$ cat src/rtl/clk_meas_pkg.sv
// clk_meas_pkg
// Shared definitions for the clock period meter:
//   meas_state_t - measurement FSM state encoding (IDLE / ARM / MEASURE)
//   SYNC_STAGES  - depth of the iSig metastability synchronizer
package clk_meas_pkg;

   typedef enum logic [1:0] {
      ST_IDLE    = 2'd0,
      ST_ARM     = 2'd1,
      ST_MEASURE = 2'd2
   } meas_state_t;

   localparam int SYNC_STAGES = 2;

endpackage : clk_meas_pkg

$ cat src/rtl/sync_edge_det.sv
// sync_edge_det
// Brings an asynchronous level into the clk_i domain through a
// SYNC_STAGES-deep flop chain, then compares it against one history flop to
// produce single-cycle rise/fall events.
// Ports:
//   clk_i  - system clock (rising edge)
//   rst_ni - asynchronous active-low reset, clears every flop
//   sig_i  - asynchronous input level
//   rise   - one-cycle pulse after a synchronized 0->1 transition
//   fall   - one-cycle pulse after a synchronized 1->0 transition
module sync_edge_det
   import clk_meas_pkg::*;
(
   input  logic clk_i,
   input  logic rst_ni,
   input  logic sig_i,
   output logic rise,
   output logic fall
);

   logic [SYNC_STAGES-1:0] sync_q;
   logic                   prev_q;

   always_ff @(posedge clk_i or negedge rst_ni) begin
      if (!rst_ni) begin
         sync_q <= '0;
         prev_q <= 1'b0;
      end else begin
         sync_q <= {sync_q[SYNC_STAGES-2:0], sig_i};
         prev_q <= sync_q[SYNC_STAGES-1];
      end
   end

   assign rise =  sync_q[SYNC_STAGES-1] & ~prev_q;
   assign fall = ~sync_q[SYNC_STAGES-1] &  prev_q;

endmodule : sync_edge_det

$ cat src/rtl/clk_period_meter.sv
// clk_period_meter
// Measures the period and high time of a slow, asynchronous clock-like
// signal in units of iClk cycles. Measurements run back to back: the rise
// that closes one period opens the next.
// Ports:
//   iClk     - system clock (rising edge)
//   iRst     - asynchronous active-low reset
//   iEn      - measurement enable; low aborts and parks the FSM in IDLE
//   iSig     - signal under measurement (asynchronous)
//   ovPeriod - last measured period, iClk cycles
//   ovHigh   - last measured high time, iClk cycles
//   oValid   - one-cycle pulse when ovPeriod/ovHigh update
//   oTimeout - sticky: no rise arrived before the period counter saturated
module clk_period_meter
   import clk_meas_pkg::*;
#(
   parameter int CNT_BITS = 16
) (
   input  logic                iClk,
   input  logic                iRst,
   input  logic                iEn,
   input  logic                iSig,
   output logic [CNT_BITS-1:0] ovPeriod,
   output logic [CNT_BITS-1:0] ovHigh,
   output logic                oValid,
   output logic                oTimeout
);

   localparam logic [CNT_BITS-1:0] CNT_ONE = CNT_BITS'(1);
   localparam logic [CNT_BITS-1:0] CNT_MAX = '1;

   logic rise;
   logic fall;

   sync_edge_det u_sync_edge_det (
      .clk_i  (iClk),
      .rst_ni (iRst),
      .sig_i  (iSig),
      .rise   (rise),
      .fall   (fall)
   );

   meas_state_t         state_q;
   logic [CNT_BITS-1:0] pcnt_q;
   logic [CNT_BITS-1:0] hcnt_q;
   logic [CNT_BITS-1:0] hold_high_q;
   logic                fall_seen_q;
   logic [CNT_BITS-1:0] period_q;
   logic [CNT_BITS-1:0] high_q;
   logic                valid_q;
   logic                timeout_q;

   always_ff @(posedge iClk or negedge iRst) begin
      if (!iRst) begin
         state_q     <= ST_IDLE;
         pcnt_q      <= '0;
         hcnt_q      <= '0;
         hold_high_q <= '0;
         fall_seen_q <= 1'b0;
         period_q    <= '0;
         high_q      <= '0;
         valid_q     <= 1'b0;
         timeout_q   <= 1'b0;
      end else begin
         valid_q <= 1'b0;
         if (!iEn) begin
            // Abort: partial counts are simply abandoned; ARM reloads them.
            state_q     <= ST_IDLE;
            fall_seen_q <= 1'b0;
            timeout_q   <= 1'b0;
         end else begin
            case (state_q)
               ST_IDLE: state_q <= ST_ARM;

               ST_ARM: begin
                  if (rise) begin
                     pcnt_q      <= CNT_ONE;
                     hcnt_q      <= CNT_ONE;
                     fall_seen_q <= 1'b0;
                     state_q     <= ST_MEASURE;
                  end
               end

               ST_MEASURE: begin
                  if (rise) begin
                     // A rise without a preceding fall cannot come from a
                     // clean signal: drop that period but keep measuring.
                     if (fall_seen_q) begin
                        period_q  <= pcnt_q;
                        high_q    <= hold_high_q;
                        valid_q   <= 1'b1;
                        timeout_q <= 1'b0;
                     end
                     pcnt_q      <= CNT_ONE;
                     hcnt_q      <= CNT_ONE;
                     fall_seen_q <= 1'b0;
                  end else if (pcnt_q == CNT_MAX) begin
                     // Saturate instead of wrapping; rearm for a fresh edge.
                     timeout_q <= 1'b1;
                     state_q   <= ST_ARM;
                  end else begin
                     pcnt_q <= pcnt_q + CNT_ONE;
                     if (!fall_seen_q) begin
                        if (fall) begin
                           hold_high_q <= hcnt_q;
                           fall_seen_q <= 1'b1;
                        end else begin
                           hcnt_q <= hcnt_q + CNT_ONE;
                        end
                     end
                  end
               end

               default: state_q <= ST_IDLE;
            endcase
         end
      end
   end

   assign ovPeriod = period_q;
   assign ovHigh   = high_q;
   assign oValid   = valid_q;
   assign oTimeout = timeout_q;

endmodule : clk_period_meter

$ cat config.mk
export PLATFORM = asap7
export DESIGN_NAME = clk_period_meter
export DESIGN_NICKNAME = d
export VERILOG_FILES = /design/src/rtl/clk_meas_pkg.sv /design/src/rtl/sync_edge_det.sv /design/src/rtl/clk_period_meter.sv
export SDC_FILE = /design/constraint.sdc
export NUM_CORES = 1
export LEC_CHECK = 0
export BUFFER_PORTS_ARGS = -buffer_cell BUFx2_ASAP7_75t_R
export CORE_ASPECT_RATIO = 1.75
export CORE_MARGIN = 2
export CORE_UTILIZATION = 43
export CORNER = TC
export DETAILED_ROUTE_END_ITERATION = 8
export PLACE_DENSITY = 0.64
export SETUP_SLACK_MARGIN = 40.0
export SYNTH_ARGS = -nofsm -noshare
export SYNTH_HDL_FRONTEND = slang
export SYNTH_SLANG_ARGS = --single-unit
$ cat constraint.sdc
# times in ps, capacitances in fF
create_clock -name iClk -period 850 [get_ports iClk]
set_input_delay 42.5 -clock iClk [delete_from_list [all_inputs] [get_ports iClk]]
set_output_delay 42.5 -clock iClk [all_outputs]
set_load 3 [all_outputs]
==> metrics.yaml, run 1 <==
m4_usage_pct: 1.56
syn_area_um2: 65.8
synth_warnings: 1
holdBufCountCts: 2
finalSetupTns_ps: 0
setup_viol: 0
ys_types: 30
m3_length_um: 630
maxCapViolCount: 0
die_w_um: 13.3
fmax_mhz: 2360
first_iter_violations: 184
critPathArrivalTime_ps: 473
synth_ff_type: "DFFASRHQNx1"
cts_tree: "done"
overflow: 0
start_kind: "register"
timing.hold.ws_ps: -3.95
internal-power_uw: 129
use_m2_pct: 12.1
combPwrFrac_pct: 12.3
wl_um: 1210
p_per_area_mw_per_mm2: 2670
cp-end-kind: "register"
synth_area_per_cell_um2: 0.147
synth_top_area_share_pct: 50.7
start_util_pct: 44.4
synth_comb_area_leader: "compound AO/OA/AOI/OAI gates"
grt_usage_pct: 5.43
clkPwrFrac_pct: 36.4
hp-class: "input port to async pin"
ir_worst_vdd_uv: 837
synth_compound_area_share_pct: 21.1
final_cell_mix: "88 x DFFASRHQNx1, 88 x TIEHIx1, 64 x INVx1"
async_flop_share_pct: 100
period_share_pct: 49.8
fin_nets: 564
place_hpwl_um: 888
vias: 4347
antenna_left: 0
path_clk_slew_ps: 29
relSlewSlack_pct: 36.3
cts_setup_buffers: 0
drtPass1Iterations: 4
p_leak_nw: 54.7
syn_inst: 446
core_area_um2: 148
busiest_layer: "M2"
crit_type: "register to register"
grt_pass1_vias: 3943
synth_simple_gate_area_share_pct: 20.6
drv_slew: 0
p_seq_share_pct: 51.2
via_per_inst: 6.36
drive_above_1_share_pct: 23.5
ctsResizeCount: 0
portBuffers: 37
clock_latency_ps: 66
synth_area_leaders: "DFFASRHQNx1 51%, OA21x2 7.3%, NAND2x1 6.1%"
area_growth_syn_to_layout_pct: 15.8
yosys.area.top_type: "DFFASRHQNx1"
clockRootBuffer: "BUFx4"
wl_per_cell_um: 1.77
min_period_ps: 423
rows: 59
route.m4.wl_um: 81
skew_ps: 5.15
n_antenna_cell: 0
die_h_um: 20.4
sw_frac_of_total_pct: 36.3
cts_buffers: 9
hold_viol: 5
htreeDepth: 3
power.switching_uw: 73.7
drc: 0
violations: "negative hold slack"
clk_path_buf_depth: 2
synth-seq-area-share_pct: 50.7
path_max_fanout: 44
use_m3_pct: 11.5
status: "finished with violations"
grt_pass1_wl_um: 1960
wl_m2_um: 475
cts.sinks: 88
worstPathRequired_ps: 900
routabilityCongestion: 0.535
die_area_um2: 272
io_pins: 38
synth_xor_area_share_pct: 0
tightest_slew_ps: 204
grt_start_max_net_pins: 53
ys_ff_latch: 88
synth_adder_area_share_pct: 0
rsz0062_at_grt: "no"
[cells by family after synthesis]
kind of cell           Yosys count
AOI/OAI and AO/OA              119
buffers and inverters           90
DFF                             88
other                            1
and+or+nand+nor                148
[metrics by stage]
| step | total power, mW | instances | worst slack (ps) | util (%) | instance area, um^2 |
|---|---|---|---|---|---|
| after global placement | 0.131 | 665 | 441 | 49.9 | 73.8 |
| final | 0.203 | 683 | 427 | 51.4 | 76.1 |
| after global routing | 0.210 | 683 | 414 | 51.4 | 76.1 |
| after detailed placement | 0.132 | 665 | 434 | 49.9 | 73.8 |
| after floorplan | 0.127 | 533 | 531 | - | 69.6 |
| after CTS | 0.204 | 683 | 431 | 51.4 | 76.1 |
[cell type report]
type                            instances  area [um^2]
Clock buffer                           10         1.09
Clock inverter                          6         1.04
Fill cell                             772         71.8
Inverter                               64         2.80
Multi-Input combinational cell        267         27.4
Sequential cell                        88         33.4
Tap cell                              118         3.44
Tie cell                               88         3.85
Timing Repair Buffer                   42         3.11
[cell usage after synthesis, types with 4 or more instances]
cell	n
OAI22x1	10
NAND2x1	46
AND5x1	5
OA21x2	47
AO21x1	12
OA211x2	11
AND3x1	29
NOR2x1	16
OR2x2	5
OR3x1	18
AOI211x1	5
AOI21x1	19
DFFASRHQNx1	88
OR4x1	10
OAI21x1	5
AND4x1	5
INVx1	64
OR5x1	4
AO221x1	5
AND2x2	8
BUFx2	21
[routing by layer]
| layer | part of all wire [%] | up-vias |
|---|---|---|
| M7 | 0 | - |
| M2 | 39 | 2469 |
| M4 | 6.7 | 25 |
| M5 | 1.7 | 0 |
| M3 | 52 | 192 |
| M1 | - | 1661 |
| M6 | 0 | 0 |
[critical path: stages (launching register included)]
cell and delay [ps]:
DFFASRHQNx1 74, INVx1 30, AND2x2 34, AND5x1 119, BUFx3 89, OA21x2 41
[path summary, 6_finish.rpt]
path	start	depth (start not counted)	end	slack (ps)
min reg2reg	u_sync_edge_det.sync_q[0]$_DFF_PN0_	1	u_sync_edge_det.sync_q[1]$_DFF_PN0_	46
max reg2reg	state_q[1]$_DFFE_PN0P_	5	ovHigh[7]$_DFFE_PN0P_	427
max in group asynchronous	iRst	2	hcnt_q[15]$_DFFE_PN0P_	693
min	iRst	1	pcnt_q[14]$_DFFE_PN0P_	-4
min in group iClk	iSig	3	u_sync_edge_det.sync_q[0]$_DFF_PN0_	8
max	state_q[1]$_DFFE_PN0P_	5	ovHigh[7]$_DFFE_PN0P_	427
[registers in the layout, indices dropped and copies added (netlist names)]
| register | cells |
|---|---|
| pcnt_q | 16 |
| hcnt_q | 16 |
| fall_seen_q | 1 |
| u_sync_edge_det.sync_q | 2 |
| oValid | 1 |
| hold_high_q | 16 |
| ovPeriod | 16 |
| u_sync_edge_det.prev_q | 1 |
| state_q | 2 |
| ovHigh | 16 |
| oTimeout | 1 |
[power by group through the flow]
stage,sequential (mW),combinational [mW],clock (mW)
after floorplan,0.103,0.0247,0
after global placement,0.107,0.0243,0
after detailed placement,0.107,0.0247,0
after CTS,0.104,0.0250,0.0751
after global routing,0.105,0.0268,0.0786
final,0.104,0.0251,0.0740
No activity file was read; power rests on OpenSTA's default activity.
==> inputs of run 2 (changes only) <==
PLACE_DENSITY = 0.67   (was 0.64)
clock period = 350 ps   (was 850 ps; I/O delays follow)
==> run 2 against run 1 <==
Compared with the run above:
- the flow still finishes with violations (negative hold slack)
- hold slack worse by 1.6 ps
- critical endpoint is now pcnt_q[9]$_DFFE_PN0P_
- largest cell class unchanged
- critical path type unchanged
- critical path depth stayed put
- largest power group unchanged
- worst setup slack worse by 380 ps
==> metrics.yaml, run 2 (synthesis results as in run 1) <==
io_pins: 38
violations: "negative hold slack"
area_growth_syn_to_layout_pct: 21.4
relSlewSlack_pct: 32.2
finalSetupTns_ps: 0
place_hpwl_um: 895
clock_latency_ps: 66
period_share_pct: 87.3
core_area_um2: 148
r2r_cells: 5
hold_viol: 3
rows: 59
timing.rr.start: "pcnt_q[0]$_DFFE_PN0P_"
ir_worst_vdd_uv: 2170
die_w_um: 13.3
path_clk_slew_ps: 28
wl_per_cell_um: 1.69
antenna_left: 0
status: "finished with violations"
crit_path_frequent_cell: "OR3x2"
reg2reg_to: "pcnt_q[9]$_DFFE_PN0P_"
setup_viol: 0
skew_ps: 4.73
wl_um: 1220
start_kind: "register"
drv_slew: 0
rsz0062_at_grt: "yes"
utilization_pct: 53.9
htreeDepth: 3
die_area_um2: 272
grt_pass1_wl_um: 2010
drc: 0
p_per_area_mw_per_mm2: 6300
clockRootBuffer: "BUFx4"
n_antenna_cell: 0
clk_path_buf_depth: 2
grt_usage_pct: 5.52
fin_nets: 602
start_util_pct: 44.4
final_cell_mix: "88 x DFFASRHQNx1, 88 x TIEHIx1, 64 x INVx1"
crit_type: "register to register"
min_period_ps: 306
drive_above_1_share_pct: 29.0
p_leak_nw: 62.3
cp-end-kind: "register"
path_cells: "OR5x1 > OR3x2 > OR3x2 > OA211x2 > OAI22x1"
first_iter_violations: 136
grt_start_max_net_pins: 89
drtPass1Iterations: 2
portBuffers: 37
routabilityCongestion: 0.552
die_h_um: 20.4
timing.hold.ws_ps: -5.59
grt_pass1_vias: 4130
critPathMaxStageDelay_ps: 67
hp-class: "input port to async pin"
maxCapViolCount: 0
cts.sinks: 88
cts_buffers: 9
worstPathRequired_ps: 397
fillers: 781
tightest_slew_ps: 217
fmax_mhz: 3270
slowest_stage: "OR5x1"
vias: 4483
cts_tree: "done"
critPathArrivalTime_ps: 353
rrSetupSlack_ps: 44
via_per_inst: 6.22
overflow: 0
path_max_fanout: 6
[run 2: changes by cell type in the layout (fill, tap and decap cells not counted), sizes merged]
cell | previous run | this run
OR3 | 18 | 19
BUF | 52 | 89
[run 2: worst max path at each step]
stage / from / slack (ps) / cells after the start / to
floorplan: pcnt_q[1]$_DFFE_PN0P_ / 31 / 7 / hcnt_q[10]$_DFFE_PN0P_
CTS: pcnt_q[0]$_DFFE_PN0P_ / 40 / 5 / pcnt_q[1]$_DFFE_PN0P_
global route: pcnt_q[0]$_DFFE_PN0P_ / 40 / 5 / pcnt_q[9]$_DFFE_PN0P_
finish: pcnt_q[0]$_DFFE_PN0P_ / 44 / 5 / pcnt_q[9]$_DFFE_PN0P_
detailed placement: pcnt_q[4]$_DFFE_PN0P_ / 12 / 5 / pcnt_q[9]$_DFFE_PN0P_
global placement: pcnt_q[4]$_DFFE_PN0P_ / 18 / 5 / pcnt_q[9]$_DFFE_PN0P_
[run 2: layout make-up]
class	instances	area (um^2)	area share, %
sequential	88	33.4	41.8
multi-input combinational	268	27.6	34.6
tap	118	3.44	4.31
clock inverter	6	1.02	1.28
inverter	64	2.80	3.51
tie	88	3.85	4.82
timing repair buffer	79	6.60	8.28
clock buffer	10	1.09	1.37
[run 2: worst max-delay path, delay by kind of cell, from the launching register on]
kind             cells  cell delay, ps
AND/OR/NAND/NOR      3             161
flip-flops           1              65
AO/OA/AOI/OAI        2              61
[run 2: power breakdown]
part	total [mW]	internal, mW	switching, mW
Sequential	0.243	0.223	0.0203
Clock	0.177	0.0667	0.111
Combinational	0.0824	0.0339	0.0484
Total	0.503	0.323	0.179
[run 2: what timing repair did]
action / in CTS / in global routing
endpoints found under the hold margin: 92 / 0
pin swaps: 3 / 4
setup buffers: 4 / 6
gates cloned: 1 / 0
setup endpoints to repair: 38 / 45
gates resized for setup: 3 / 4
hold buffers: 8 / 0
[run 2: metal layers]
metal	share of wire (%)	wire [um]	track usage [%]	up-vias
M1	-	-	-	1739
M2	37	453	11.8	2517
M3	55	664	12.2	195
M4	6.2	75	1.42	32
M5	1.9	23	1.18	0
M6	0	0	0	0
M7	0	0	0	-
[run 2: metrics by stage]
step / cells / hold WS, ps / power, mW / worst slack [ps] / instance area (um^2)
4_1_cts: 715 / 4.40 / 0.504 / 40.0 / 79.1
3_3_place_gp: 686 / 22.9 / 0.327 / 17.7 / 75.9
2_1_floorplan: 533 / -3.66 / 0.309 / 31.4 / 69.6
3_5_place_dp: 686 / 23.1 / 0.328 / 11.5 / 75.9
5_1_grt: 721 / 3.87 / 0.522 / 39.7 / 79.8
6_report: 721 / -5.59 / 0.503 / 44.3 / 79.8
==> inputs of run 3 (changes only) <==
SYNTH_HIERARCHICAL = 1   (was unset)
SYNTH_MINIMUM_KEEP_SIZE = 0   (was unset)
==> run 3 against run 2 <==
Compared with the run above:
- the run now ends clean
- non-clock buffer count unchanged
- flip-flop and latch count unchanged
- synthesized area decreased by 2.0%
- global-route usage decreased by 0.37 points
- critical endpoint is now hcnt_q[11]$_DFFE_PN0P_
- final cell count decreased by 1.7%
- total power decreased by 10%
==> metrics.yaml, run 3 <==
cts.sinks: 88
path_max_fanout: 4
critical_path_buf_inv_count: 1
wl_um: 1160
ys_ff_latch: 88
clk_path_buf_depth: 2
synth_area_per_cell_um2: 0.148
fin_total_pwr_uw: 452
cp-end-kind: "register"
drive_above_1_share_pct: 29.1
via_per_inst: 6.19
grt_pass1_vias: 3969
grt_usage_pct: 5.16
path_clk_slew_ps: 26
area_growth_syn_to_layout_pct: 21.1
routabilityCongestion: 0.572
critPathMaxStageDelay_ps: 71
crit_type: "register to register"
synth-seq-area-share_pct: 51.8
synth_common_cells: "88 x DFFASRHQNx1, 64 x INVx1, 46 x NAND2x1"
synth_warnings: 33
place_hpwl_um: 850
synth_top_area_share_pct: 51.8
vias: 4389
dp_cells: 676
maxCapViolCount: 0
async_flop_share_pct: 100
syn_inst: 434
synth_ff_type: "DFFASRHQNx1"
die_w_um: 13.3
hp-class: "input port to async pin"
syn_area_um2: 64.4
worstPathRequired_ps: 399
rsz0062_at_grt: "no"
relSlewSlack_pct: 49.6
cp_top_family: "simple AND/OR/NAND/NOR gates"
p_per_area_mw_per_mm2: 5800
wl_per_cell_um: 1.63
htreeDepth: 3
slowest_stage: "DFFASRHQNx1"
start_util_pct: 44.1
antenna_left: 0
final_cell_mix: "88 x DFFASRHQNx1, 88 x TIEHIx1, 63 x INVx1"
drtPass1Iterations: 4
min_period_ps: 302
ir_worst_vdd_uv: 1800
cts_buffers: 9
fmax_mhz: 3310
drc: 0
p_leak_nw: 61.2
start_kind: "register"
overflow: 0
grt_pass1_wl_um: 1860
synth_area_leaders: "DFFASRHQNx1 52%, NAND2x1 6.2%, OA21x2 6.0%"
portBuffers: 37
final_cells: 709
drv_slew: 0
hold_viol: 0
fin_nets: 591
core_area_um2: 146
crit_path_frequent_cell: "OR4x1"
clock_latency_ps: 66
cts_tree: "done"
clockRootBuffer: "BUFx4"
io_pins: 38
status: "completed"
period_share_pct: 86.3
synth.most_common_cell: "DFFASRHQNx1"
ys_types: 32
tightest_slew_ps: 161
die_area_um2: 268
finalSetupTns_ps: 0
first_iter_violations: 138
grt_start_max_net_pins: 66
die_h_um: 20.2
setup_viol: 0
n_antenna_cell: 0
skew_ps: 4.85
yosys.area.top_type: "DFFASRHQNx1"
path_cells: "OR5x2 > BUFx3 > OR4x1 > OR4x1 > NAND2x1 > OA211x2"
critPathArrivalTime_ps: 351
rows: 59
-- run 3: changes by cell type in the layout (fill, tap and decap cells not counted), sizes merged, moves of 3 or more --
cell / before / now
AND3: 29 / 25
AND5: 5 / 2
AO21: 12 / 7
AO221: 5 / 11
AOI21: 19 / 22
AOI211: 5 / 1
NOR2: 16 / 19
OA21: 47 / 38
OAI21: 5 / 1
-- run 3: logic make-up (layout without fill, tap and decap cells) --
family                    after synthesis  in the layout  synth area share (%)
AOI/OAI and AO/OA                     105            105                  18.9
xor gates and xnor gates                1              1                 0.249
buffers and inverters                  89            159                  7.53
DFF                                    88             88                  51.8
other                                   2             88                 0.136
and+or+nand+nor                       149            150                  21.4
-- run 3: layout make-up --
class / instances / area [um^2]
fillers: 783 / 68.2
flip-flops and latches: 88 / 33.4
multi-input cells: 256 / 26.4
repair buffers: 79 / 6.53
tie cells: 88 / 3.85
well taps: 118 / 3.44
inverters: 65 / 2.90
clock buffers: 11 / 1.17
clock inverters: 4 / 0.365
-- run 3: timing repair --
action | 4_1_cts | 5_1_grt
endpoints found under the hold margin | 38 | 0
cloned | 0 | 1
pin swaps | 6 | 8
setup endpoints to repair | 41 | 27
resized for setup | 5 | 6
hold buffers | 9 | 0
setup buffers | 3 | 5
-- run 3: metal layers --
layer / routed length [um] / vias to the layer above / part of all wire, % / track usage, %
M1: - / 1685 / - / -
M2: 421 / 2466 / 36 / 11.2
M3: 631 / 203 / 55 / 11.1
M4: 79 / 35 / 6.8 / 1.29
M5: 24 / 0 / 2.1 / 1.47
M6: 0 / 0 / 0 / 0
M7: 0 / - / 0 / 0
-- run 3: tightest hold or removal path: stages --
cell and delay, ps:
BUFx2 13, BUFx2 15, BUFx2 19, BUFx10 34
-- run 3: final timing paths --
kind	from	to	slack (ps)	cells past startpoint
setup / recovery	hcnt_q[4]$_DFFE_PN0P_	hcnt_q[11]$_DFFE_PN0P_	48	6
max in group asynchronous	iRst	state_q[1]$_DFFE_PN0P_	282	4
setup reg to reg	hcnt_q[4]$_DFFE_PN0P_	hcnt_q[11]$_DFFE_PN0P_	48	6
hold / removal	iRst	ovHigh[1]$_DFFE_PN0P_	2	4
hold reg to reg	u_sync_edge_det/sync_q[0]$_DFF_PN0_	u_sync_edge_det/sync_q[1]$_DFF_PN0_	46	1
min in group iClk	iEn	oTimeout$_DFFE_PN0P_	3	4
-- run 3: stage by stage --
step                util, %  setup slack [ps]  hold slack [ps]  area (um^2)
finish                 53.4              47.8             2.06         78.0
global route           53.4              40.3             1.71         78.0
global placement       51.1              31.5             23.3         74.7
CTS                    52.9              38.7             1.31         77.3
detailed placement     51.1              28.9             23.3         74.7
floorplan                 -              30.6            -3.66         68.2
-- run 3: power breakdown --
group          switching, mW  leakage (nW)  internal (mW)
clock network          0.102          1.82         0.0649
registers             0.0132          13.6          0.211
logic                 0.0374          45.7         0.0236
total                  0.152          61.2          0.300
